$ cat src/rtl/vga_fb_arbiter_pkg.sv
// Shared constants and FSM encoding for the VGA frame-buffer arbiter.
// Frame geometry is 640x480 words of 4:4:4 RGB pixels.
package vga_fb_arbiter_pkg;

    localparam int ADDR_W_DEF     = 19;
    localparam int DATA_W_DEF     = 12;
    localparam int FIFO_DEPTH_DEF = 8;

    localparam int H_ACTIVE    = 640;
    localparam int V_ACTIVE    = 480;
    localparam int FRAME_WORDS = H_ACTIVE * V_ACTIVE;

    typedef enum logic [1:0] {
        DISP  = 2'd0,
        TURN  = 2'd1,
        DRAIN = 2'd2
    } arbState_t;

    function automatic int levelWidth(input int depth);
        return $clog2(depth) + 1;
    endfunction

endpackage

$ cat src/rtl/fb_wr_fifo.sv
// First-word-fall-through host write FIFO holding {address, data} pairs.
// Ready is registered from the next level, so a full FIFO refuses a push even while popping.
module fb_wr_fifo import vga_fb_arbiter_pkg::*; #(
    parameter int ADDR_W = ADDR_W_DEF,
    parameter int DATA_W = DATA_W_DEF,
    parameter int DEPTH  = FIFO_DEPTH_DEF
) (
    input  logic                     iCLK,
    input  logic                     iRST,
    input  logic                     iPush,
    input  logic [ADDR_W-1:0]        iPushAddr,
    input  logic [DATA_W-1:0]        iPushData,
    input  logic                     iPop,
    output logic [ADDR_W-1:0]        oHeadAddr,
    output logic [DATA_W-1:0]        oHeadData,
    output logic [$clog2(DEPTH):0]   oLevel,
    output logic                     oReady
);

    localparam int PTR_W = $clog2(DEPTH);
    localparam int LVL_W = PTR_W + 1;

    logic [ADDR_W+DATA_W-1:0] storage [DEPTH];
    logic [PTR_W-1:0]         wrPtr;
    logic [PTR_W-1:0]         rdPtr;
    logic [LVL_W-1:0]         level;
    logic [LVL_W-1:0]         levelNext;
    logic                     readyReg;
    logic                     pushOk;
    logic                     popOk;

    assign pushOk    = iPush & readyReg;
    assign popOk     = iPop & (level != LVL_W'(0));
    assign oHeadAddr = storage[rdPtr][ADDR_W+DATA_W-1:DATA_W];
    assign oHeadData = storage[rdPtr][DATA_W-1:0];
    assign oLevel    = level;
    assign oReady    = readyReg;

    // Occupancy after this cycle's push/pop.
    always_comb begin
        levelNext = level;
        if (pushOk && !popOk) begin
            levelNext = level + LVL_W'(1);
        end else if (popOk && !pushOk) begin
            levelNext = level - LVL_W'(1);
        end else begin
            levelNext = level;
        end
    end

    // Entry storage; contents past the read pointer are don't-care so no reset.
    always_ff @(posedge iCLK) begin
        if (pushOk) begin
            storage[wrPtr] <= {iPushAddr, iPushData};
        end
    end

    // Pointers, level and ready; pointers wrap naturally on the power-of-two depth.
    always_ff @(posedge iCLK or posedge iRST) begin
        if (iRST) begin
            wrPtr    <= '0;
            rdPtr    <= '0;
            level    <= '0;
            readyReg <= 1'b0;
        end else begin
            if (pushOk) begin
                wrPtr <= wrPtr + PTR_W'(1);
            end
            if (popOk) begin
                rdPtr <= rdPtr + PTR_W'(1);
            end
            level    <= levelNext;
            readyReg <= (levelNext < LVL_W'(DEPTH));
        end
    end

endmodule

$ cat src/rtl/vga_fb_arbiter.sv
// Single-port frame-buffer arbiter: the display owns the RAM during active video,
// buffered host writes drain only in blanking after a one-cycle turnaround.
module vga_fb_arbiter import vga_fb_arbiter_pkg::*; #(
    parameter int ADDR_W     = ADDR_W_DEF,
    parameter int DATA_W     = DATA_W_DEF,
    parameter int FIFO_DEPTH = FIFO_DEPTH_DEF
) (
    input  logic                          iCLK,
    input  logic                          iRST,
    input  logic                          iDisp_Active,
    input  logic [ADDR_W-1:0]             iDisp_Addr,
    output logic [DATA_W-1:0]             oDisp_Data,
    output logic                          oDisp_Valid,
    input  logic                          iWr_Req,
    input  logic [ADDR_W-1:0]             iWr_Addr,
    input  logic [DATA_W-1:0]             iWr_Data,
    output logic                          oWr_Ready,
    output logic [ADDR_W-1:0]             oRam_Addr,
    output logic                          oRam_WE,
    output logic [DATA_W-1:0]             oRam_WData,
    input  logic [DATA_W-1:0]             iRam_RData,
    output logic [$clog2(FIFO_DEPTH):0]   oFifo_Level
);

    arbState_t         arbState;
    logic              drainWrite;
    logic [ADDR_W-1:0] headAddr;
    logic [DATA_W-1:0] headData;
    logic              activeDly;
    logic              dispValid;
    logic [DATA_W-1:0] dispData;

    fb_wr_fifo #(
        .ADDR_W (ADDR_W),
        .DATA_W (DATA_W),
        .DEPTH  (FIFO_DEPTH)
    ) uWrFifo (
        .iCLK      (iCLK),
        .iRST      (iRST),
        .iPush     (iWr_Req),
        .iPushAddr (iWr_Addr),
        .iPushData (iWr_Data),
        .iPop      (drainWrite),
        .oHeadAddr (headAddr),
        .oHeadData (headData),
        .oLevel    (oFifo_Level),
        .oReady    (oWr_Ready)
    );

    // RAM port mux: kept combinational on iDisp_Active so the display wins the very cycle it returns.
    always_comb begin
        drainWrite = 1'b0;
        oRam_Addr  = iDisp_Addr;
        oRam_WE    = 1'b0;
        oRam_WData = '0;
        if ((arbState == DRAIN) && !iDisp_Active && (oFifo_Level != '0)) begin
            drainWrite = 1'b1;
            oRam_Addr  = headAddr;
            oRam_WE    = 1'b1;
            oRam_WData = headData;
        end else begin
            drainWrite = 1'b0;
        end
    end

    // Ownership FSM.
    always_ff @(posedge iCLK or posedge iRST) begin
        if (iRST) begin
            arbState <= DISP;
        end else begin
            case (arbState)
                DISP:    arbState <= iDisp_Active ? DISP : TURN;
                TURN:    arbState <= iDisp_Active ? DISP : DRAIN;
                DRAIN:   arbState <= iDisp_Active ? DISP : DRAIN;
                default: arbState <= DISP;
            endcase
        end
    end

    // Two-stage read pipeline: RAM latency plus the output register.
    always_ff @(posedge iCLK or posedge iRST) begin
        if (iRST) begin
            activeDly <= 1'b0;
            dispValid <= 1'b0;
            dispData  <= '0;
        end else begin
            activeDly <= iDisp_Active;
            dispValid <= activeDly;
            dispData  <= iRam_RData;
        end
    end

    assign oDisp_Valid = dispValid;
    assign oDisp_Data  = dispData;

endmodule

$ cat config.mk
export PLATFORM = ihp-sg13g2
export DESIGN_NAME = vga_fb_arbiter
export DESIGN_NICKNAME = d
export VERILOG_FILES = /design/src/rtl/vga_fb_arbiter_pkg.sv /design/src/rtl/fb_wr_fifo.sv /design/src/rtl/vga_fb_arbiter.sv
export SDC_FILE = /design/constraint.sdc
export NUM_CORES = 1
export LEC_CHECK = 0
export BUFFER_PORTS_ARGS = -buffer_cell sg13g2_buf_2
export CORE_AREA = 20 20 213 216
export CTS_CLUSTER_DIAMETER = 50
export CTS_CLUSTER_SIZE = 4
export DETAILED_ROUTE_END_ITERATION = 8
export DIE_AREA = 0 0 233 236
export PLACE_DENSITY = 0.87
export SYNTH_ARGS = -nofsm -noshare
export SYNTH_HDL_FRONTEND = slang
export SYNTH_HIERARCHICAL = 1
export SYNTH_SLANG_ARGS = --single-unit
$ cat constraint.sdc
create_clock -name iCLK -period 2.29 [get_ports iCLK]
set_clock_uncertainty 0.05 [all_clocks]
set_input_delay 0.458 -clock iCLK [delete_from_list [all_inputs] [get_ports iCLK]]
set_output_delay 0.458 -clock iCLK [all_outputs]
set_load 0.02 [all_outputs]
==> impl_metrics.yaml, run 1 <==
die:
  fp.dieH_um: 236
  die_width_um: 233
  io_pins: 116
  dieArea_um2: 55000
  nWellTaps: 0
  start_util: 0.626
  core_um2: 37100
  rows: 51
cells_and_area:
  layout_commonest_cell: "mux2_1"
  areaGrowthSynthToFinish_pct: 29.8
  fillers: 1051
  nets: 1326
  layout-drive-gt1-share: 0.198
  final_cell_mix: "mux2_1 (298), dfrbpq_1 (274), tiehi (248)"
  insertedDiodeCount: 0
sta:
  period_minus_slack_ps: 2170
  setup_ws_ps: 123
  tightest_slew_ps: 729
  period_share: 0.946
  max_freq_mhz: 462
  max-slew-margin-rel: 0.709
  finalMaxSlewViolations: 0
  rsz0062_at_grt: "false"
  hold_viol_final: 0
  fin_tns_setup_ps: 0
  setup_violations: 0
  drv_fanout: 1
clocking:
  max-clock-path-buffers: 3
  cts-buffers-inserted: 87
  cts_tree: "done"
  cts_root_buf: "buf_8"
  cts.clk_slew.worst_paths_ps: 20
  h-tree-depth: 4
  cts.sinks: 275
  clk_latency_ps: 390
run_status:
  status: "finished, violations left"
  violations: "fanout limit"
power:
  totalPowerFinal_uw: 24000
  p_leak_uw: 0.767
  cellPowerDensity_nw_per_um2: 796
  irDropWorstVdd_mv: 8.21
detailed_routing:
  dr_wl_metal4_um: 895
  route.metal3.wl_um: 17800
  firstDrtPassIters: 4
  post_drt_wl_per_cell_um: 35.3
  drcViolationCount: 0
  num_vias: 7853
  wl_metal2_um: 26300
  ant_nets: 0
  viasPerCell: 6.17
  drtIter0Drc: 410
  routed_wl_um: 45000
synth:
  syn_area_um2: 23200
  yosysWarnings: 4
  yosysUniqueCellTypes: 33
  synth_top_cell_area_share: 0.580
  avgSynthCellArea_um2: 29.2
  synth_cells: 795
  synth-seq-cells: 275
  yosysTopAreaCell: "dfrbpq_1"
  seq_area_frac_synth: 0.580
  synth_area_leaders: "dfrbpq_1 (58%), mux2_1 (23%), mux4_1 (10%)"
  ys.flop_type: "dfrbpq_1"
global_routing:
  grt_max_degree: 17
  grt_pass1_wl_um: 67700
  use_metal3: 0.155
  gr-total-overflow: 0
  grt_use_metal2: 0.297
  top_usage_layer: "Metal2"
  grt_pass1_vias: 8572
  grt_util_metal4: 0.00185
  grt_antenna_before_repair: 0
  grtUsageTotal: 0.109
worst_setup_path:
  critPathRequiredTime_ps: 1780
  start_kind: "register"
  cp-end-kind: "output port"
  worstSetupPathType: "register to output port"
  critPathMaxFanout: 8
  cp.arrival_ps: 1660
job:
  drv_cap: 0
placed_design:
  gp_congestion: 0.512
  hpwl_um: 27800
  portBuffers: 115
  pre_cts_slack_ps: 305
hold_path:
  hold_path.class: "input port to register"
-- flip-flops by register name (all words and copies together), names as in the netlist --
| name | cells |
|---|---|
| oDisp_Valid | 1 |
| uWrFifo/rdPtr | 3 |
| arbState | 2 |
| activeDly | 1 |
| uWrFifo/oReady | 1 |
| uWrFifo/oLevel | 4 |
| oDisp_Data | 12 |
| uWrFifo/wrPtr | 3 |
| uWrFifo/storage | 248 |
-- cell type report --
type,instances,area (um2),share of cell area
multi-input cells,429,8530,0.283
flip-flops and latches,275,13500,0.447
repair buffers,215,1930,0.0639
tie cells,248,1800,0.0597
clock inverters,4,23.6,0.000782
clock buffers,97,4380,0.145
inverters,4,21.8,0.000722
-- cell usage after synthesis (4+ instances only) --
cell type	instances
and2_1	12
buf_1	46
buf_2	4
buf_4	5
buf_8	30
dfrbpq_1	275
inv_1	4
mux2_1	298
mux4_1	62
nand2b_1	5
nand3_1	4
nor2_1	5
nor3_2	4
xnor2_1	7
-- where the power goes --
part	switching (uW)	internal [uW]	total [uW]
registers	949	9610	10600
clock network	2090	6090	8180
logic	1960	3290	5250
total	5000	19000	24000
-- routing by layer --
layer   vias up  part of all wire
Metal2     3812              0.58
Metal1     3905                 -
Metal3      136              0.40
Metal4        0             0.020
Metal5        -                 0
-- per-stage QoR --
step / cell area [um2] / util / std cells / hold slack (ps)
3_5_place_dp: 25700 / 0.693 / 1170 / 139
4_1_cts: 30100 / 0.812 / 1271 / 70.0
6_report: 30100 / 0.813 / 1272 / 104
3_3_place_gp: 25700 / 0.693 / 1170 / 136
5_1_grt: 30100 / 0.813 / 1272 / 54.5
2_1_floorplan: 25000 / - / 1042 / 134
-- worst max-delay path, stage by stage (launching register included) --
cell      delay (ps)
dfrbpq_1         290
buf_4            200
buf_2            170
buf_1            150
mux4_1           160
mux2_1           120
and2_1            80
buf_2            100
-- worst paths after layout --
path / cells past startpoint / slack (ps) / endpoint / start
min in group asynchronous: 2 / 300 / activeDly / iRST
max: 7 / 120 / oRam_WData[8] / uWrFifo/rdPtr[1]
min: 1 / 100 / oDisp_Data[4] / iRam_RData[4]
max reg2reg: 4 / 560 / uWrFifo/storage[0][3] / uWrFifo/oReady
min reg2reg: 0 / 150 / oDisp_Valid / activeDly
max in group asynchronous: 4 / 1340 / oDisp_Data[9] / iRST
-- cell families after synthesis --
group           count (synthesis)  share of synthesized area
compound gates                  6                    0.00258
buf+inv                        90                     0.0524
flops                         275                      0.580
other cells                     1                   0.000313
simple gates                   54                     0.0241
mux                           361                      0.335
xor+xnor                        8                    0.00500
-- repair_timing --
action / CTS / global route
resized for setup: 1 / 1
endpoints found under the setup margin: 1 / 29
cloned: 0 / 0
hold buffers: 0 / 0
pin swaps: 0 / 1
setup buffers: 0 / 1
Note: power is estimated with default switching activity, not from simulation.
==> inputs of run 2 (changes only) <==
--- a/config.mk
+++ b/config.mk
@@ -6,12 +6,12 @@
 export NUM_CORES = 1
 export LEC_CHECK = 0
 export BUFFER_PORTS_ARGS = -buffer_cell sg13g2_buf_2
-export CORE_AREA = 20 20 213 216
+export CORE_AREA = 20 20 220 223
 export CTS_CLUSTER_DIAMETER = 50
 export CTS_CLUSTER_SIZE = 4
 export DETAILED_ROUTE_END_ITERATION = 8
-export DIE_AREA = 0 0 233 236
-export PLACE_DENSITY = 0.87
+export DIE_AREA = 0 0 240 243
+export PLACE_DENSITY = 0.81
 export SYNTH_ARGS = -nofsm -noshare
 export SYNTH_HDL_FRONTEND = slang
 export SYNTH_HIERARCHICAL = 1
==> constraint.sdc (replaced) <==
create_clock -name iCLK -period 2.2 [get_ports iCLK]
set_clock_uncertainty 0.05 [all_clocks]
set_input_delay 0.44 -clock iCLK [delete_from_list [all_inputs] [get_ports iCLK]]
set_output_delay 0.44 -clock iCLK [all_outputs]
set_load 0.02 [all_outputs]
==> run 2 against run 1 <==
Compared with the run above: the flow still finishes with violations (fanout limit); die area grew 6.1%; wire length shrank 12%; power up 2.5%; combinational power about the same; design area shrank 0.61%; sequential power hardly changed; sequential cell count unchanged; clock power increased by 3.3%; worst hold slack lost 19 ps; worst setup slack better by 33 ps; register-to-register slack better by 40 ps; critical path type unchanged; critical endpoint is now oRam_Addr[1]; largest cell class unchanged.
==> impl_metrics.yaml, run 2 (synthesis gave the netlist of run 1 again) <==
run_status:
  status: "finished, violations left"
  violations: "fanout limit"
sta:
  rsz0062_at_grt: "false"
  period_share: 0.929
  setup_violations: 0
  period_minus_slack_ps: 2040
  tightest_slew_ps: 373
  fin_tns_setup_ps: 0
  max_freq_mhz: 489
  drv_fanout: 1
  finalMaxSlewViolations: 0
  max-slew-margin-rel: 0.851
  hold_viol_final: 0
hold_path:
  hold_depth: 1
  hold_path.class: "input port to register"
cells_and_area:
  fillers: 1325
  nets: 1310
  insertedDiodeCount: 0
  final_cell_mix: "mux2_1 (298), dfrbpq_1 (273), tiehi (248)"
  regMostFlops: "uWrFifo/storage"
  areaGrowthSynthToFinish_pct: 29.0
  largest_register_ffs: 248
  layout-drive-gt1-share: 0.201
  layout_commonest_cell: "mux2_1"
clocking:
  cts-buffers-inserted: 86
  max-clock-path-buffers: 3
  clk_latency_ps: 390
  postCtsSetupBuffers: 0
  hold_buffers: 0
  cts.clk_slew.worst_paths_ps: 20
  h-tree-depth: 4
  cts.sinks: 275
  cts_tree: "done"
  cts_root_buf: "buf_8"
detailed_routing:
  post_drt_wl_per_cell_um: 31.6
  drcViolationCount: 0
  ant_nets: 0
  routed_wl_um: 39600
  firstDrtPassIters: 4
  viasPerCell: 5.74
  drtIter0Drc: 331
  num_vias: 7203
worst_setup_path:
  worstSetupPathType: "register to output port"
  r2r_end: "uWrFifo/rdPtr[2]"
  cp-end-kind: "output port"
  critPathRequiredTime_ps: 1710
  reg2reg_depth: 8
  start_kind: "register"
  startpoint: "uWrFifo/rdPtr[0]"
  reg2reg_slack_ps: 600
  rr_startpoint: "uWrFifo/oLevel[3]"
  worstSetupEndpoint: "oRam_Addr[1]"
  critPathMaxFanout: 7
  cp.arrival_ps: 1550
power:
  p_leak_uw: 0.889
  totalPowerFinal_uw: 24600
  irDropWorstVdd_mv: 8.73
  cellPowerDensity_nw_per_um2: 821
die:
  io_pins: 116
  rows: 52
  core_um2: 39200
  start_util: 0.592
  die_width_um: 240
  nWellTaps: 0
  dieArea_um2: 58300
  fp.dieH_um: 243
global_routing:
  grtUsageTotal: 0.0905
  gr-total-overflow: 0
  grt_antenna_before_repair: 0
  grt_max_degree: 17
  grt_pass1_vias: 8126
  grt_pass1_wl_um: 60900
placed_design:
  portBuffers: 115
  gp_congestion: 0.511
  hpwl_um: 27600
job:
  drv_cap: 0
run 2: cell count changes in the layout (fill, tap and decap cells not counted), sizes merged:
cell	previous run	this run
buf	312	297
inv	8	5
run 2: worst min-delay path by stage:
stage / from / end / slack [ps]
2_1_floorplan: activeDly / oDisp_Valid / 130
3_5_place_dp: activeDly / oDisp_Valid / 140
6_report: iRam_RData[3] / oDisp_Data[3] / 90
5_1_grt: iRam_RData[0] / oDisp_Data[0] / 30
3_3_place_gp: activeDly / oDisp_Valid / 140
4_1_cts: iRam_RData[11] / oDisp_Data[11] / 40
run 2: layer usage:
metal	share of wire	routed length, um	global-route usage
Metal2	0.57	22500	0.234
Metal3	0.42	16700	0.139
Metal4	0.012	459	0
Metal5	0	0	0
run 2: critical path: stages, from the launching register on:
cell and delay (ps):
dfrbpq_2 240, buf_8 120, buf_2 180, mux4_1 270, mux2_1 130, mux2_1 120, buf_2 100
run 2: final cells by class:
type                       count  area, um2  area share
timing repair buffer         200       1760      0.0587
clock buffer                  97       4380       0.146
sequential                   275      13500       0.450
inverter                       4       21.8    0.000727
tie                          248       1800      0.0601
clock inverter                 1       5.44    0.000182
multi-input combinational    429       8530       0.285
run 2: stage by stage:
| step | util | area (um2) | hold WS [ps] | cells | setup WS [ps] |
|---|---|---|---|---|---|
| detailed placement | 0.651 | 25600 | 136 | 1156 | 300 |
| CTS | 0.763 | 29900 | 43.5 | 1254 | 10.6 |
| floorplan | - | 25000 | 134 | 1042 | 520 |
| global placement | 0.651 | 25600 | 135 | 1156 | 315 |
| finish | 0.763 | 30000 | 85.7 | 1254 | 156 |
| global route | 0.763 | 30000 | 32.6 | 1254 | 12.2 |
run 2: report_power, final:
part	internal, uW	total, uW	switching, uW
sequential	10000	10900	894
clock	6340	8450	2110
combinational	3390	5240	1860
total	19700	24600	4860
run 2: what timing repair did:
action / CTS / global route
resized for setup: 2 / 6
cloned: 0 / 0
setup endpoints to repair: 5 / 25
==> inputs of run 3 (changes only) <==
--- a/config.mk
+++ b/config.mk
@@ -6,11 +6,11 @@
 export NUM_CORES = 1
 export LEC_CHECK = 0
 export BUFFER_PORTS_ARGS = -buffer_cell sg13g2_buf_2
-export CORE_AREA = 20 20 220 223
+export CORE_AREA = 18 18 218 221
 export CTS_CLUSTER_DIAMETER = 50
 export CTS_CLUSTER_SIZE = 4
 export DETAILED_ROUTE_END_ITERATION = 8
-export DIE_AREA = 0 0 240 243
+export DIE_AREA = 0 0 236 239
 export PLACE_DENSITY = 0.81
 export SYNTH_ARGS = -nofsm -noshare
 export SYNTH_HDL_FRONTEND = slang
==> constraint.sdc (replaced) <==
create_clock -name iCLK -period 1.9 [get_ports iCLK]
set_clock_uncertainty 0.05 [all_clocks]
set_input_delay 0.38 -clock iCLK [delete_from_list [all_inputs] [get_ports iCLK]]
set_output_delay 0.38 -clock iCLK [all_outputs]
set_load 0.02 [all_outputs]
==> run 3 against run 2 <==
Compared with the run above: the flow finishes with violations (fanout limit, setup timing); sequential cell count stayed put; register-to-register slack worse by 240 ps; combinational power increased by 28%; sequential share of layout area shrank 1.4 points; first-iteration DRC count rose by 20%; non-clock buffer count rose by 28; critical path type unchanged; critical endpoint is now oRam_Addr[10]; largest power group unchanged.
==> impl_metrics.yaml, run 3 (synthesis gave the netlist of run 1 again) <==
run_status:
  status: "finished, violations left"
  violations: "fanout limit, setup timing"
worst_setup_path:
  critPathRequiredTime_ps: 1470
  critPathMaxFanout: 4
  cp-end-kind: "output port"
  cp.arrival_ps: 1490
  start_kind: "register"
  worstSetupPathType: "register to output port"
cells_and_area:
  instances_no_fill: 1282
  insertedDiodeCount: 0
  areaGrowthSynthToFinish_pct: 33.4
  layout_commonest_cell: "mux2_1"
  final_cell_mix: "mux2_1 (298), dfrbpq_1 (268), tiehi (248)"
  regMostFlops: "uWrFifo/storage"
  largest_register_ffs: 248
  design_area_um2: 31000
  layout-drive-gt1-share: 0.223
  nets: 1338
clocking:
  cts-buffers-inserted: 86
  cts.clk_slew.worst_paths_ps: 20
  h-tree-depth: 4
  cts.sinks: 275
  max-clock-path-buffers: 3
  clk_latency_ps: 390
  cts_tree: "done"
  cts_root_buf: "buf_8"
global_routing:
  grtUsageTotal: 0.0967
  grt_max_degree: 17
  gr-total-overflow: 0
  grt_antenna_before_repair: 0
  grt_pass1_vias: 8383
  grt_pass1_wl_um: 62800
detailed_routing:
  viasPerCell: 5.97
  post_drt_wl_per_cell_um: 33.8
  drtIter0Drc: 397
  routed_wl_um: 43300
  firstDrtPassIters: 4
  ant_nets: 0
  drcViolationCount: 0
  num_vias: 7651
die:
  rows: 53
  die_width_um: 236
  io_pins: 116
  dieArea_um2: 56400
  nWellTaps: 0
  core_um2: 40000
  fp.dieH_um: 239
  start_util: 0.581
placed_design:
  pre_cts_slack_ps: 168
  placed_cell_area_um2: 25900
  placed_cells: 1163
  portBuffers: 115
  gp_congestion: 0.522
  hpwl_um: 27300
sta:
  rsz0062_at_grt: "true"
  tightest_slew_ps: 531
  setup_ws_ps: -17.9
  max-slew-margin-rel: 0.788
  period_minus_slack_ps: 1920
  hold_viol_final: 0
  fin_tns_setup_ps: -24.4
  finalMaxSlewViolations: 0
  drv_fanout: 1
  period_share: 1.01
  max_freq_mhz: 521
  setup_violations: 3
power:
  p_leak_uw: 0.903
  cellPowerDensity_nw_per_um2: 944
  totalPowerFinal_uw: 29200
  irDropWorstVdd_mv: 16.0
hold_path:
  hold_path.class: "input port to register"
job:
  drv_cap: 0
## run 3: cell types whose count changed in the layout (fill, tap and decap cells not counted)
cell / delta
buf_8: +27
dlygate4sd3_1: +12
buf_1: -11
buf_2: -9
buf_16: +6
dfrbpq_1: -5
dfrbpq_2: +5
buf_4: +3
and2_1: -1
and2_2: +1
nor4_1: -1
nor4_2: +1
## run 3: area by class of cell
class,instances,area [um2]
fillers,1308,9030
clock buffers,97,4380
repair buffers,228,2750
tie cells,248,1800
inverters,4,21.8
multi-input cells,429,8540
clock inverters,1,5.44
flip-flops and latches,275,13500
## run 3: per-stage QoR
step                      hold WS [ps]  utilization
after global placement             137        0.646
after floorplan                    134            -
after detailed placement           137        0.646
final                             49.5        0.774
after global routing              15.5        0.774
after CTS                         1.15        0.765
## run 3: what timing repair did
action / 4_1_cts / 5_1_grt
setup endpoints to repair: 32 / 31
resized for setup: 34 / 16
pin swaps: 1 / 1
setup buffers: 7 / 2
hold buffers: 1 / 11
cloned: 0 / 0
hold endpoints to repair: 1 / 11
## run 3: power by group
part	switching [uW]	internal [uW]
sequential	1080	11600
combinational	2350	4360
clock	2500	7340
total	5930	23300
## run 3: critical path: stages (launching register included)
cell	delay (ps)
dfrbpq_2	210
buf_8	100
buf_16	80
buf_8	80
mux4_1	230
mux2_1	160
mux2_1	130
buf_2	110
## run 3: worst paths after layout
path,from,end,slack (ps),cells after the start
max,uWrFifo/rdPtr[0],oRam_Addr[10],-20,7
min,iDisp_Active,activeDly,50,1
max reg2reg,uWrFifo/wrPtr[2],uWrFifo/storage[7][18],360,4
min reg2reg,activeDly,oDisp_Valid,150,0
max in group asynchronous,iRST,uWrFifo/rdPtr[2],1250,3
min in group asynchronous,iRST,uWrFifo/oLevel[2],290,2
## run 3: per-layer routing
metal   track usage  vias up  wire length, um
Metal5            0        -                0
Metal4      0.00189        0              937
Metal3        0.144      121            17000
Metal1            -     3929                -
Metal2        0.251     3601            25300
